**src/rtl/pipe_ctrl_unit_if.sv**
```systemverilog
// Control-path bundle between the ID stage and the pipelined control unit.
// The master drives the ID-stage fields and the flush request.
// The slave (the control unit) returns the stall request and the per-stage controls.
interface pipe_ctrl_unit_if #(
  parameter int OP_W   = 6,
  parameter int REG_AW = 5
);
  logic              id_valid;
  logic [OP_W-1:0]   id_op;
  logic [REG_AW-1:0] id_rs;
  logic [REG_AW-1:0] id_rt;
  logic              ex_flush;
  logic              stall;
  logic              ex_reg_dst;
  logic              ex_alu_src;
  logic              ex_branch;
  logic              ex_jump;
  logic              ex_ext_op;
  logic [1:0]        ex_alu_op;
  logic              mem_mem_read;
  logic              mem_mem_write;
  logic              wb_reg_write;
  logic              wb_mem_to_reg;
  logic              illegal;

  modport master (
    output id_valid, id_op, id_rs, id_rt, ex_flush,
    input  stall, ex_reg_dst, ex_alu_src, ex_branch, ex_jump, ex_ext_op,
           ex_alu_op, mem_mem_read, mem_mem_write, wb_reg_write,
           wb_mem_to_reg, illegal
  );

  modport slave (
    input  id_valid, id_op, id_rs, id_rt, ex_flush,
    output stall, ex_reg_dst, ex_alu_src, ex_branch, ex_jump, ex_ext_op,
           ex_alu_op, mem_mem_read, mem_mem_write, wb_reg_write,
           wb_mem_to_reg, illegal
  );
endinterface

```
**src/rtl/pipe_ctrl_unit.sv**
```systemverilog
// Pipelined control unit for the 5-stage MIPS-subset core.
// It decodes the ID opcode and carries the controls through the ID/EX, EX/MEM and MEM/WB registers.
// It detects load-use hazards (stall) and turns stalled, flushed, invalid or unknown ops into bubbles.
// Optional feature macro: CTRL_ILLEGAL_TRAP_EN. When it is defined, the sticky illegal flag is set
// when an illegal opcode is accepted. When it is undefined, the flag is tied to 0.
module pipe_ctrl_unit #(
  parameter int OP_W   = 6,
  parameter int REG_AW = 5
) (
  input  logic           clk,
  input  logic           rst,
  pipe_ctrl_unit_if.slave bus
);

  localparam logic [5:0] OP_RTYPE = 6'b000000;
  localparam logic [5:0] OP_ADDI  = 6'b000001;
  localparam logic [5:0] OP_LW    = 6'b000010;
  localparam logic [5:0] OP_SW    = 6'b000011;
  localparam logic [5:0] OP_BEQ   = 6'b000100;
  localparam logic [5:0] OP_J     = 6'b000101;

  typedef struct packed {
    logic       reg_dst;
    logic       alu_src;
    logic       branch;
    logic       jump;
    logic       ext_op;
    logic [1:0] alu_op;
    logic       mem_read;
    logic       mem_write;
    logic       reg_write;
    logic       mem_to_reg;
  } ctrl_t;

  logic [5:0]        op_lo_s;
  logic              op_hi_s;
  logic              is_illegal_s;
  logic              uses_rt_s;
  ctrl_t             dec_s;
  ctrl_t             ctrl_id_s;
  logic              hazard_s;
  logic              stall_s;

  ctrl_t             idex_r;
  logic [REG_AW-1:0] idex_rt_r;
  logic              exmem_mem_read_r;
  logic              exmem_mem_write_r;
  logic              exmem_reg_write_r;
  logic              exmem_mem_to_reg_r;
  logic              memwb_reg_write_r;
  logic              memwb_mem_to_reg_r;
  logic              illegal_r;

  // Any opcode bit above bit 5 makes the opcode illegal. The shift stays legal when OP_W is 6.
  assign op_lo_s = bus.id_op[5:0];
  assign op_hi_s = ((bus.id_op >> 6) != {OP_W{1'b0}});

  // Opcode decode. Unknown opcodes decode to all-zero fields and are marked illegal.
  always_comb begin
    dec_s        = '0;
    uses_rt_s    = 1'b0;
    is_illegal_s = 1'b0;
    if (op_hi_s) begin
      is_illegal_s = 1'b1;
    end else begin
      case (op_lo_s)
        OP_RTYPE: begin
          dec_s.reg_dst   = 1'b1;
          dec_s.reg_write = 1'b1;
          dec_s.alu_op    = 2'b00;
          uses_rt_s       = 1'b1;
        end
        OP_ADDI: begin
          dec_s.alu_src   = 1'b1;
          dec_s.reg_write = 1'b1;
          dec_s.alu_op    = 2'b01;
        end
        OP_LW: begin
          dec_s.alu_src    = 1'b1;
          dec_s.mem_to_reg = 1'b1;
          dec_s.reg_write  = 1'b1;
          dec_s.mem_read   = 1'b1;
          dec_s.ext_op     = 1'b1;
          dec_s.alu_op     = 2'b01;
        end
        OP_SW: begin
          dec_s.alu_src   = 1'b1;
          dec_s.mem_write = 1'b1;
          dec_s.ext_op    = 1'b1;
          dec_s.alu_op    = 2'b01;
          uses_rt_s       = 1'b1;
        end
        OP_BEQ: begin
          dec_s.branch = 1'b1;
          dec_s.alu_op = 2'b10;
          uses_rt_s    = 1'b1;
        end
        OP_J: begin
          dec_s.jump   = 1'b1;
          dec_s.alu_op = 2'b00;
        end
        default: begin
          is_illegal_s = 1'b1;
        end
      endcase
    end
  end

  // An invalid slot or an illegal opcode presents a bubble to ID/EX.
  always_comb begin
    ctrl_id_s = '0;
    if (bus.id_valid && !is_illegal_s) begin
      ctrl_id_s = dec_s;
    end else begin
      ctrl_id_s = '0;
    end
  end

  // Load-use hazard: the load in EX writes a register that the ID op reads. Register 0 never conflicts.
  assign hazard_s = bus.id_valid & idex_r.mem_read & (idex_rt_r != {REG_AW{1'b0}}) &
                    ((idex_rt_r == bus.id_rs) | ((idex_rt_r == bus.id_rt) & uses_rt_s));
  // A flush squashes the ID op anyway, so it suppresses the stall request.
  assign stall_s  = hazard_s & ~bus.ex_flush;
  assign bus.stall = stall_s;

  // ID/EX register. A flush or a stall loads a bubble. Otherwise it captures the decoded word.
  always_ff @(posedge clk) begin
    if (rst) begin
      idex_r    <= '0;
      idex_rt_r <= {REG_AW{1'b0}};
    end else if (bus.ex_flush || stall_s) begin
      idex_r    <= '0;
      idex_rt_r <= {REG_AW{1'b0}};
    end else begin
      idex_r    <= ctrl_id_s;
      idex_rt_r <= bus.id_rt;
    end
  end

  // EX/MEM register. It advances every cycle and carries only the mem and wb fields.
  always_ff @(posedge clk) begin
    if (rst) begin
      exmem_mem_read_r   <= 1'b0;
      exmem_mem_write_r  <= 1'b0;
      exmem_reg_write_r  <= 1'b0;
      exmem_mem_to_reg_r <= 1'b0;
    end else begin
      exmem_mem_read_r   <= idex_r.mem_read;
      exmem_mem_write_r  <= idex_r.mem_write;
      exmem_reg_write_r  <= idex_r.reg_write;
      exmem_mem_to_reg_r <= idex_r.mem_to_reg;
    end
  end

  // MEM/WB register. It advances every cycle and carries only the wb fields.
  always_ff @(posedge clk) begin
    if (rst) begin
      memwb_reg_write_r  <= 1'b0;
      memwb_mem_to_reg_r <= 1'b0;
    end else begin
      memwb_reg_write_r  <= exmem_reg_write_r;
      memwb_mem_to_reg_r <= exmem_mem_to_reg_r;
    end
  end

`ifdef CTRL_ILLEGAL_TRAP_EN
  logic accept_s;
  assign accept_s = bus.id_valid & ~stall_s & ~bus.ex_flush;

  // Sticky illegal flag. It is set only when an illegal op is accepted, never when it is stalled or flushed.
  always_ff @(posedge clk) begin
    if (rst) begin
      illegal_r <= 1'b0;
    end else if (accept_s && is_illegal_s) begin
      illegal_r <= 1'b1;
    end else begin
      illegal_r <= illegal_r;
    end
  end
`else
  // Without the trap, the illegal flag stays cleared. Illegal ops still decode as bubbles.
  always_ff @(posedge clk) begin
    if (rst) begin
      illegal_r <= 1'b0;
    end else begin
      illegal_r <= 1'b0;
    end
  end
`endif

  assign bus.ex_reg_dst    = idex_r.reg_dst;
  assign bus.ex_alu_src    = idex_r.alu_src;
  assign bus.ex_branch     = idex_r.branch;
  assign bus.ex_jump       = idex_r.jump;
  assign bus.ex_ext_op     = idex_r.ext_op;
  assign bus.ex_alu_op     = idex_r.alu_op;
  assign bus.mem_mem_read  = exmem_mem_read_r;
  assign bus.mem_mem_write = exmem_mem_write_r;
  assign bus.wb_reg_write  = memwb_reg_write_r;
  assign bus.wb_mem_to_reg = memwb_mem_to_reg_r;
  assign bus.illegal       = illegal_r;

endmodule

```
**src/flat_wrapper.sv**
```systemverilog
// flat-port wrapper written by rule: the top's interface ports become plain ports
module pipe_ctrl_unit_flat 
#(
  parameter int OP_W   = 6,
  parameter int REG_AW = 5
)
  (clk, rst, bus_id_valid, bus_id_op, bus_id_rs, bus_id_rt, bus_ex_flush, bus_stall, bus_ex_reg_dst, bus_ex_alu_src, bus_ex_branch, bus_ex_jump, bus_ex_ext_op, bus_ex_alu_op, bus_mem_mem_read, bus_mem_mem_write, bus_wb_reg_write, bus_wb_mem_to_reg, bus_illegal);
  pipe_ctrl_unit_if #(.OP_W(OP_W), .REG_AW(REG_AW)) bus_i ();
  input  logic clk;
  input  logic rst;
  input wire logic [$bits(bus_i.id_valid)-1:0] bus_id_valid;
  input wire logic [$bits(bus_i.id_op)-1:0] bus_id_op;
  input wire logic [$bits(bus_i.id_rs)-1:0] bus_id_rs;
  input wire logic [$bits(bus_i.id_rt)-1:0] bus_id_rt;
  input wire logic [$bits(bus_i.ex_flush)-1:0] bus_ex_flush;
  output wire logic [$bits(bus_i.stall)-1:0] bus_stall;
  output wire logic [$bits(bus_i.ex_reg_dst)-1:0] bus_ex_reg_dst;
  output wire logic [$bits(bus_i.ex_alu_src)-1:0] bus_ex_alu_src;
  output wire logic [$bits(bus_i.ex_branch)-1:0] bus_ex_branch;
  output wire logic [$bits(bus_i.ex_jump)-1:0] bus_ex_jump;
  output wire logic [$bits(bus_i.ex_ext_op)-1:0] bus_ex_ext_op;
  output wire logic [$bits(bus_i.ex_alu_op)-1:0] bus_ex_alu_op;
  output wire logic [$bits(bus_i.mem_mem_read)-1:0] bus_mem_mem_read;
  output wire logic [$bits(bus_i.mem_mem_write)-1:0] bus_mem_mem_write;
  output wire logic [$bits(bus_i.wb_reg_write)-1:0] bus_wb_reg_write;
  output wire logic [$bits(bus_i.wb_mem_to_reg)-1:0] bus_wb_mem_to_reg;
  output wire logic [$bits(bus_i.illegal)-1:0] bus_illegal;
  assign bus_i.id_valid = bus_id_valid;
  assign bus_i.id_op = bus_id_op;
  assign bus_i.id_rs = bus_id_rs;
  assign bus_i.id_rt = bus_id_rt;
  assign bus_i.ex_flush = bus_ex_flush;
  assign bus_stall = bus_i.stall;
  assign bus_ex_reg_dst = bus_i.ex_reg_dst;
  assign bus_ex_alu_src = bus_i.ex_alu_src;
  assign bus_ex_branch = bus_i.ex_branch;
  assign bus_ex_jump = bus_i.ex_jump;
  assign bus_ex_ext_op = bus_i.ex_ext_op;
  assign bus_ex_alu_op = bus_i.ex_alu_op;
  assign bus_mem_mem_read = bus_i.mem_mem_read;
  assign bus_mem_mem_write = bus_i.mem_mem_write;
  assign bus_wb_reg_write = bus_i.wb_reg_write;
  assign bus_wb_mem_to_reg = bus_i.wb_mem_to_reg;
  assign bus_illegal = bus_i.illegal;
  pipe_ctrl_unit #(.OP_W(OP_W), .REG_AW(REG_AW)) u_core (.clk(clk), .rst(rst), .bus(bus_i));
endmodule
```
**config.mk**
```make
export PLATFORM = ihp-sg13g2
export DESIGN_NAME = pipe_ctrl_unit_flat
export DESIGN_NICKNAME = d
export VERILOG_FILES = /design/src/rtl/pipe_ctrl_unit_if.sv /design/src/rtl/pipe_ctrl_unit.sv /design/src/flat_wrapper.sv
export SDC_FILE = /design/constraint.sdc
export NUM_CORES = 1
export LEC_CHECK = 0
export BUFFER_PORTS_ARGS = -buffer_cell sg13g2_buf_1
export CAP_MARGIN = 30
export CELL_PAD_IN_SITES_DETAIL_PLACEMENT = 2
export CELL_PAD_IN_SITES_GLOBAL_PLACEMENT = 2
export CORE_MARGIN = 25
export CORE_UTILIZATION = 37
export CTS_BUF_LIST = sg13g2_buf_4 sg13g2_buf_8
export DETAILED_ROUTE_END_ITERATION = 8
export GPL_ROUTABILITY_DRIVEN = 0
export PLACE_DENSITY_LB_ADDON = 0.1
export SETUP_SLACK_MARGIN = 0.05
export SKIP_LAST_GASP = 1
export SLEW_MARGIN = 20
export SYNTH_ARGS = -nofsm -noshare
export SYNTH_HDL_FRONTEND = slang
export SYNTH_SLANG_ARGS = --single-unit
```
**constraint.sdc**
```tcl
create_clock -name clk -period 3.4 [get_ports clk]
set_input_delay 0.17 -clock clk [delete_from_list [all_inputs] [get_ports clk]]
set_output_delay 0.17 -clock clk [all_outputs]
set_load 0.03 [all_outputs]
```
==> results.toml, run 1 <==
[final_layout]
syn2layout_area_growth_pct = 21.5
final_nets = 159
drive_gt1_share_pct = 10.2
antennaDiodeCount = 0
mostFrequentLayoutCell = "buf_1"
final_cell_mix = "buf_1 (35), dfrbpq_1 (20), tiehi (20)"
largest_reg_flops = 5
max_flop_register = "u_core.idex_rt_r"

[timing]
period_minus_slack_ps = 1790
drv_fanout = 0
setup_viol = 0
max_freq_mhz = 558
maxSlewViolCount = 0
rsz0062_at_grt = "false"
fin_crit_sh_pct = 52.7
slew_headroom_pct = 86.7
fin_setup_tns_ps = 0
finalHoldViolCount = 0
worstMarginPinSlew_ps = 334
clock_skew_ps = 6.30
worst_slack_ps = 1610

[route]
drcViolationCount = 0
wl_mm = 3.50
drtIter0Drc = 32
avgRoutedWirePerCell_um = 25.6
viasPerCell = 4.94
first_pass_iters = 4
via_count = 677
ant_nets = 0

[floorplan]
dieArea_um2 = 13900
coreArea_um2 = 4320
die_w_um = 118
io_pins = 33
die_h_um = 118
tap-cell-count = 0
rows = 17
start_util_pct = 39.7

[clock_tree]
clock_sinks = 20
clock_latency_ps = 190
clkSlewWorstSetupHoldPaths_ps = 40
cts_setup_buffers = 0
cts_repair_resize_count = 0
cts-buffers-inserted = 5
cts_tree = "done"
ctsHoldBuffers = 0
cts_buffer_depth = 2
htreeDepth = 2
root_buffer = "buf_4"

[critical_path]
path_buf_inv = 2
crit_chain = "xor2_1 -> nor4_1 -> nand4_1 -> a221oi_1 -> buf_1 -> buf_1"
critical-path-slowest-cell = "a221oi_1"
cp-end-kind = "output pin"
crit_arrival_ps = 1620
path_class = "reg -> out"
cp_max_fo = 6
slowest_delay_ps = 330
critPathLaunchType = "flip-flop"
cp_data_required_time_ps = 3230
cp_top_family = "buffers and inverters"
cpMostUsedCell = "buf_1"

[worst_hold_path]
hp-class = "in -> reg"

[synthesis]
synth_area_per_cell_um2 = 20.2
synthFlopType = "dfrbpq_1"
synth_warnings = 1
synth_cell_type_count = 25
synth_seq_cells = 20
yosysSeqAreaShare_pct = 57.1
netlist_area_um2 = 1710
syn_inst = 85

[outcome]
status = "completed"

[global_routing]
grt_overflow = 0
grt_pass1_vias = 738
grt_pass1_wl_mm = 5.36
grt_max_degree = 9
antenna_found_initial = 0
gr-usage-all-layers_pct = 3.75

[place]
post-dp-hpwl_mm = 2.92
port-buffer-count = 31
post-place-ws_ps = 1810

[power_and_ir_drop]
powerDensity_nw_per_um2 = 218
peakVddDrop_uv = 1390
cellLeakagePower_nw = 143

[flow_run]
max-cap-violations = 0
## cell families (layout without fill, tap and decap cells)
family | Yosys count | after routing | share of synthesized area, %
and+or+nand+nor | 43 | 43 | 26.2
other | 2 | 21 | 0.847
AOI/OAI and AO/OA | 2 | 2 | 1.38
buffers and inverters | 8 | 41 | 5.93
DFF | 20 | 20 | 57.1
xor gates and xnor gates | 10 | 10 | 8.47
## cell usage after synthesis (2+ instances only)
library cell  instances  share of area (%)
dfrbpq_1             20                 57
nor4_1                8                5.1
xor2_1                7                5.9
nand2_1               6                2.5
buf_1                 5                2.1
nor2_2                5                3.2
nor2b_1               5                2.6
nand2b_1              4                2.1
or2_1                 3                1.6
xnor2_1               3                2.5
nand3b_1              2                1.5
nor3_1                2                1.1
nor3_2                2                1.9
nor4_2                2                2.5
## through the flow
| step | instances | cell area [um2] | power [mW] | hold slack [ps] | util, % |
|---|---|---|---|---|---|
| after floorplan | 104 | 1850 | 0.342 | 246 | - |
| after global placement | 132 | 2010 | 0.351 | 248 | 46.6 |
| after detailed placement | 132 | 2010 | 0.351 | 251 | 46.6 |
| after CTS | 137 | 2080 | 0.458 | 144 | 48.2 |
| after global routing | 137 | 2080 | 0.471 | 151 | 48.2 |
| final | 137 | 2080 | 0.455 | 145 | 48.2 |
## worst min-delay path, cell delays in order
cell	delay [ps]
buf_1	70
nand2_1	40
nor2_2	30
## final cells by class
type	instances	area, um2
fillers	285	2240
repair buffers	35	254
clock buffers	5	72.6
flip-flops and latches	20	980
tie cells	21	152
multi-input cells	55	619
inverters	1	5.44
## where the power goes
part / internal (mW) / switching, mW / total, mW
clock: 0.0541 / 0.0525 / 0.107
combinational: 0.0108 / 0.0151 / 0.0259
sequential: 0.321 / 0.00166 / 0.322
total: 0.385 / 0.0693 / 0.455
## worst paths after layout
kind | start | end | slack, ps | depth (start not counted)
setup / recovery | u_core.idex_rt_r[4] | bus_stall | 1610 | 6
setup reg to reg | u_core.idex_rt_r[4] | u_core.bus.ex_alu_op[1] | 1920 | 6
hold reg to reg | u_core.idex_r[1] | u_core.exmem_reg_write_r | 260 | 1
hold / removal | bus_id_rt[1] | u_core.idex_rt_r[1] | 140 | 3
## metal layers
layer,up-vias,wire (um),global-route usage (%)
Metal3,0,1270,4.93
Metal1,382,-,-
Metal2,295,2230,10.8
Metal5,-,0,0
Metal4,0,0,0
Note: power is estimated with default switching activity, not from simulation.
==> run 2, diff against run 1 <==
Settings changed: ABC_AREA set to 1, CORE_UTILIZATION 37 to 30.
Clock period 3.4 ns to 1.5 ns, I/O delays scaled along.
==> results.toml, run 2 <==
[clock_tree]
ctsHoldBuffers = 0
root_buffer = "buf_4"
cts_setup_buffers = 0
clkSlewWorstSetupHoldPaths_ps = 40
cts_buffer_depth = 2
cts_tree = "done"
cts-buffers-inserted = 5
clock_latency_ps = 190
htreeDepth = 2
clock_sinks = 20
cts_repair_resize_count = 0

[place]
port-buffer-count = 31
post-place-ws_ps = 348
place_inst = 143
post-dp-hpwl_mm = 2.89

[critical_path]
timing.rr.end = "u_core.bus.ex_alu_op[1]"
path_class = "reg -> reg"
reg2reg_slack_ps = 360
startpoint = "u_core.idex_rt_r[1]"
crit_arrival_ps = 1190
cp-end-kind = "flip-flop"
rr_worst_depth = 8
critPathLaunchType = "flip-flop"
cp_max_fo = 8
crit_path_end = "u_core.bus.ex_alu_op[1]"
r2r-start = "u_core.idex_rt_r[1]"
cp_data_required_time_ps = 1540

[synthesis]
synth_most_common_cell = "dfrbpq_1"
synth_warnings = 1
syn_inst = 96
yosysSeqAreaShare_pct = 59.0
netlist_area_um2 = 1660
synth_area_leaders = "dfrbpq_1 (59%), nor2b_1 (5.5%), nor2_1 (4.4%)"
synth_area_per_cell_um2 = 17.3
synth_cell_type_count = 20
synth_seq_cells = 20
synthFlopType = "dfrbpq_1"
synth_top_area_share_pct = 59.0
synth_area_leader_cell = "dfrbpq_1"
synth_common_cells = "dfrbpq_1 (20), inv_1 (10), nor2_1 (10), nor2b_1 (10)"

[route]
highest_layer = "Metal4"
wl_metal4_um = 15
viasPerCell = 4.30
avgRoutedWirePerCell_um = 22.8
ant_nets = 0
drcViolationCount = 0
drt-metal2-wl_mm = 1.87
drtIter0Drc = 23
via_count = 637
wl_metal3_mm = 1.49
first_pass_iters = 4
wl_mm = 3.37

[timing]
drv_fanout = 0
maxSlewViolCount = 0
fin_setup_tns_ps = 0
clock_skew_ps = 3.98
max_freq_mhz = 876
finalHoldViolCount = 0
setup_viol = 0
worstMarginPinSlew_ps = 183
period_minus_slack_ps = 1140
worst_slack_ps = 359
fin_crit_sh_pct = 76.1
slew_headroom_pct = 92.7
rsz0062_at_grt = "false"

[final_layout]
final_nets = 170
mostFrequentLayoutCell = "buf_1"
final_cells = 148
final_cell_mix = "buf_1 (32), dfrbpq_1 (20), tiehi (20)"
antennaDiodeCount = 0
largest_reg_flops = 5
syn2layout_area_growth_pct = 24.5
max_flop_register = "u_core.idex_rt_r"
drive_gt1_share_pct = 7.43

[global_routing]
grt_pass1_wl_mm = 5.22
grt_max_degree = 9
antenna_found_initial = 0
grt_overflow = 0
gr-usage-all-layers_pct = 3.25
grt_pass1_vias = 759

[floorplan]
die_h_um = 124
start_util_pct = 31.3
coreArea_um2 = 5310
rows = 19
tap-cell-count = 0
die_w_um = 124
dieArea_um2 = 15500
io_pins = 33

[flow_run]
max-cap-violations = 0

[power_and_ir_drop]
total_power_mw = 1.02
powerDensity_nw_per_um2 = 494
peakVddDrop_uv = 2190
cellLeakagePower_nw = 199

[outcome]
status = "completed"

[worst_hold_path]
hp-class = "in -> reg"
[run 2: cell count changes after synthesis, sizes merged, moves of 4 or more]
cell    delta
nor3       +5
inv       +11
nor4      -10
nor2b      +5
nand2      +4
nand3      +5
nor2       +4
nand2b     -4
[run 2: where the power goes]
group          switching [mW]  internal (mW)
sequential            0.00334          0.726
combinational          0.0338         0.0238
clock                   0.112          0.122
total                   0.150          0.872
[run 2: worst min path at each step]
stage               depth (start not counted)  slack, ps    startpoint                  endpoint
detailed placement                          2        250  bus_id_op[0]          u_core.idex_r[0]
global placement                            2        240  bus_id_rt[4]       u_core.idex_rt_r[4]
global route                                2         50  bus_id_rt[4]       u_core.idex_rt_r[4]
floorplan                                   1        130           rst  u_core.bus.mem_mem_write
finish                                      2         50  bus_id_op[0]          u_core.idex_r[0]
CTS                                         2         50  bus_id_op[0]          u_core.idex_r[0]
[run 2: critical path, cell delays in order (launching register included)]
cell and delay (ps):
dfrbpq_1 220, nor3_1 150, nand3b_1 100, nand3_1 50, inv_1 40, nand2_2 40, nand3_1 110, buf_1 170
nor3_1 110
[run 2: final cells by class]
class	instances	area (um2)
fillers	394	3240
tie cells	21	152
clock buffers	5	72.6
inverters	12	68.9
multi-input cells	58	562
repair buffers	32	232
flip-flops and latches	20	980
[run 2: cell families (layout without fill, tap and decap cells)]
logic type      Yosys count  count (layout)  synth area share, %
compound gates            2               2                 1.42
flops                    20              20                 59.0
other cells               2              21                0.873
buf+inv                  16              49                 6.33
simple gates             47              47                 24.6
xor+xnor                  9               9                 7.86
[run 2: per-layer routing]
| metal | vias up | GRT usage (%) |
|---|---|---|
| Metal3 | 4 | 5.31 |
| Metal4 | 0 | 0 |
| Metal1 | 394 | - |
| Metal5 | - | 0 |
| Metal2 | 239 | 8.01 |
[run 2: metrics by stage]
step | hold WS [ps] | util [%] | area (um2)
global route | 45.8 | 39.0 | 2070
floorplan | 128 | - | 1800
global placement | 245 | 37.6 | 2000
detailed placement | 247 | 37.6 | 2000
CTS | 46.4 | 39.0 | 2070
finish | 51.3 | 39.0 | 2070
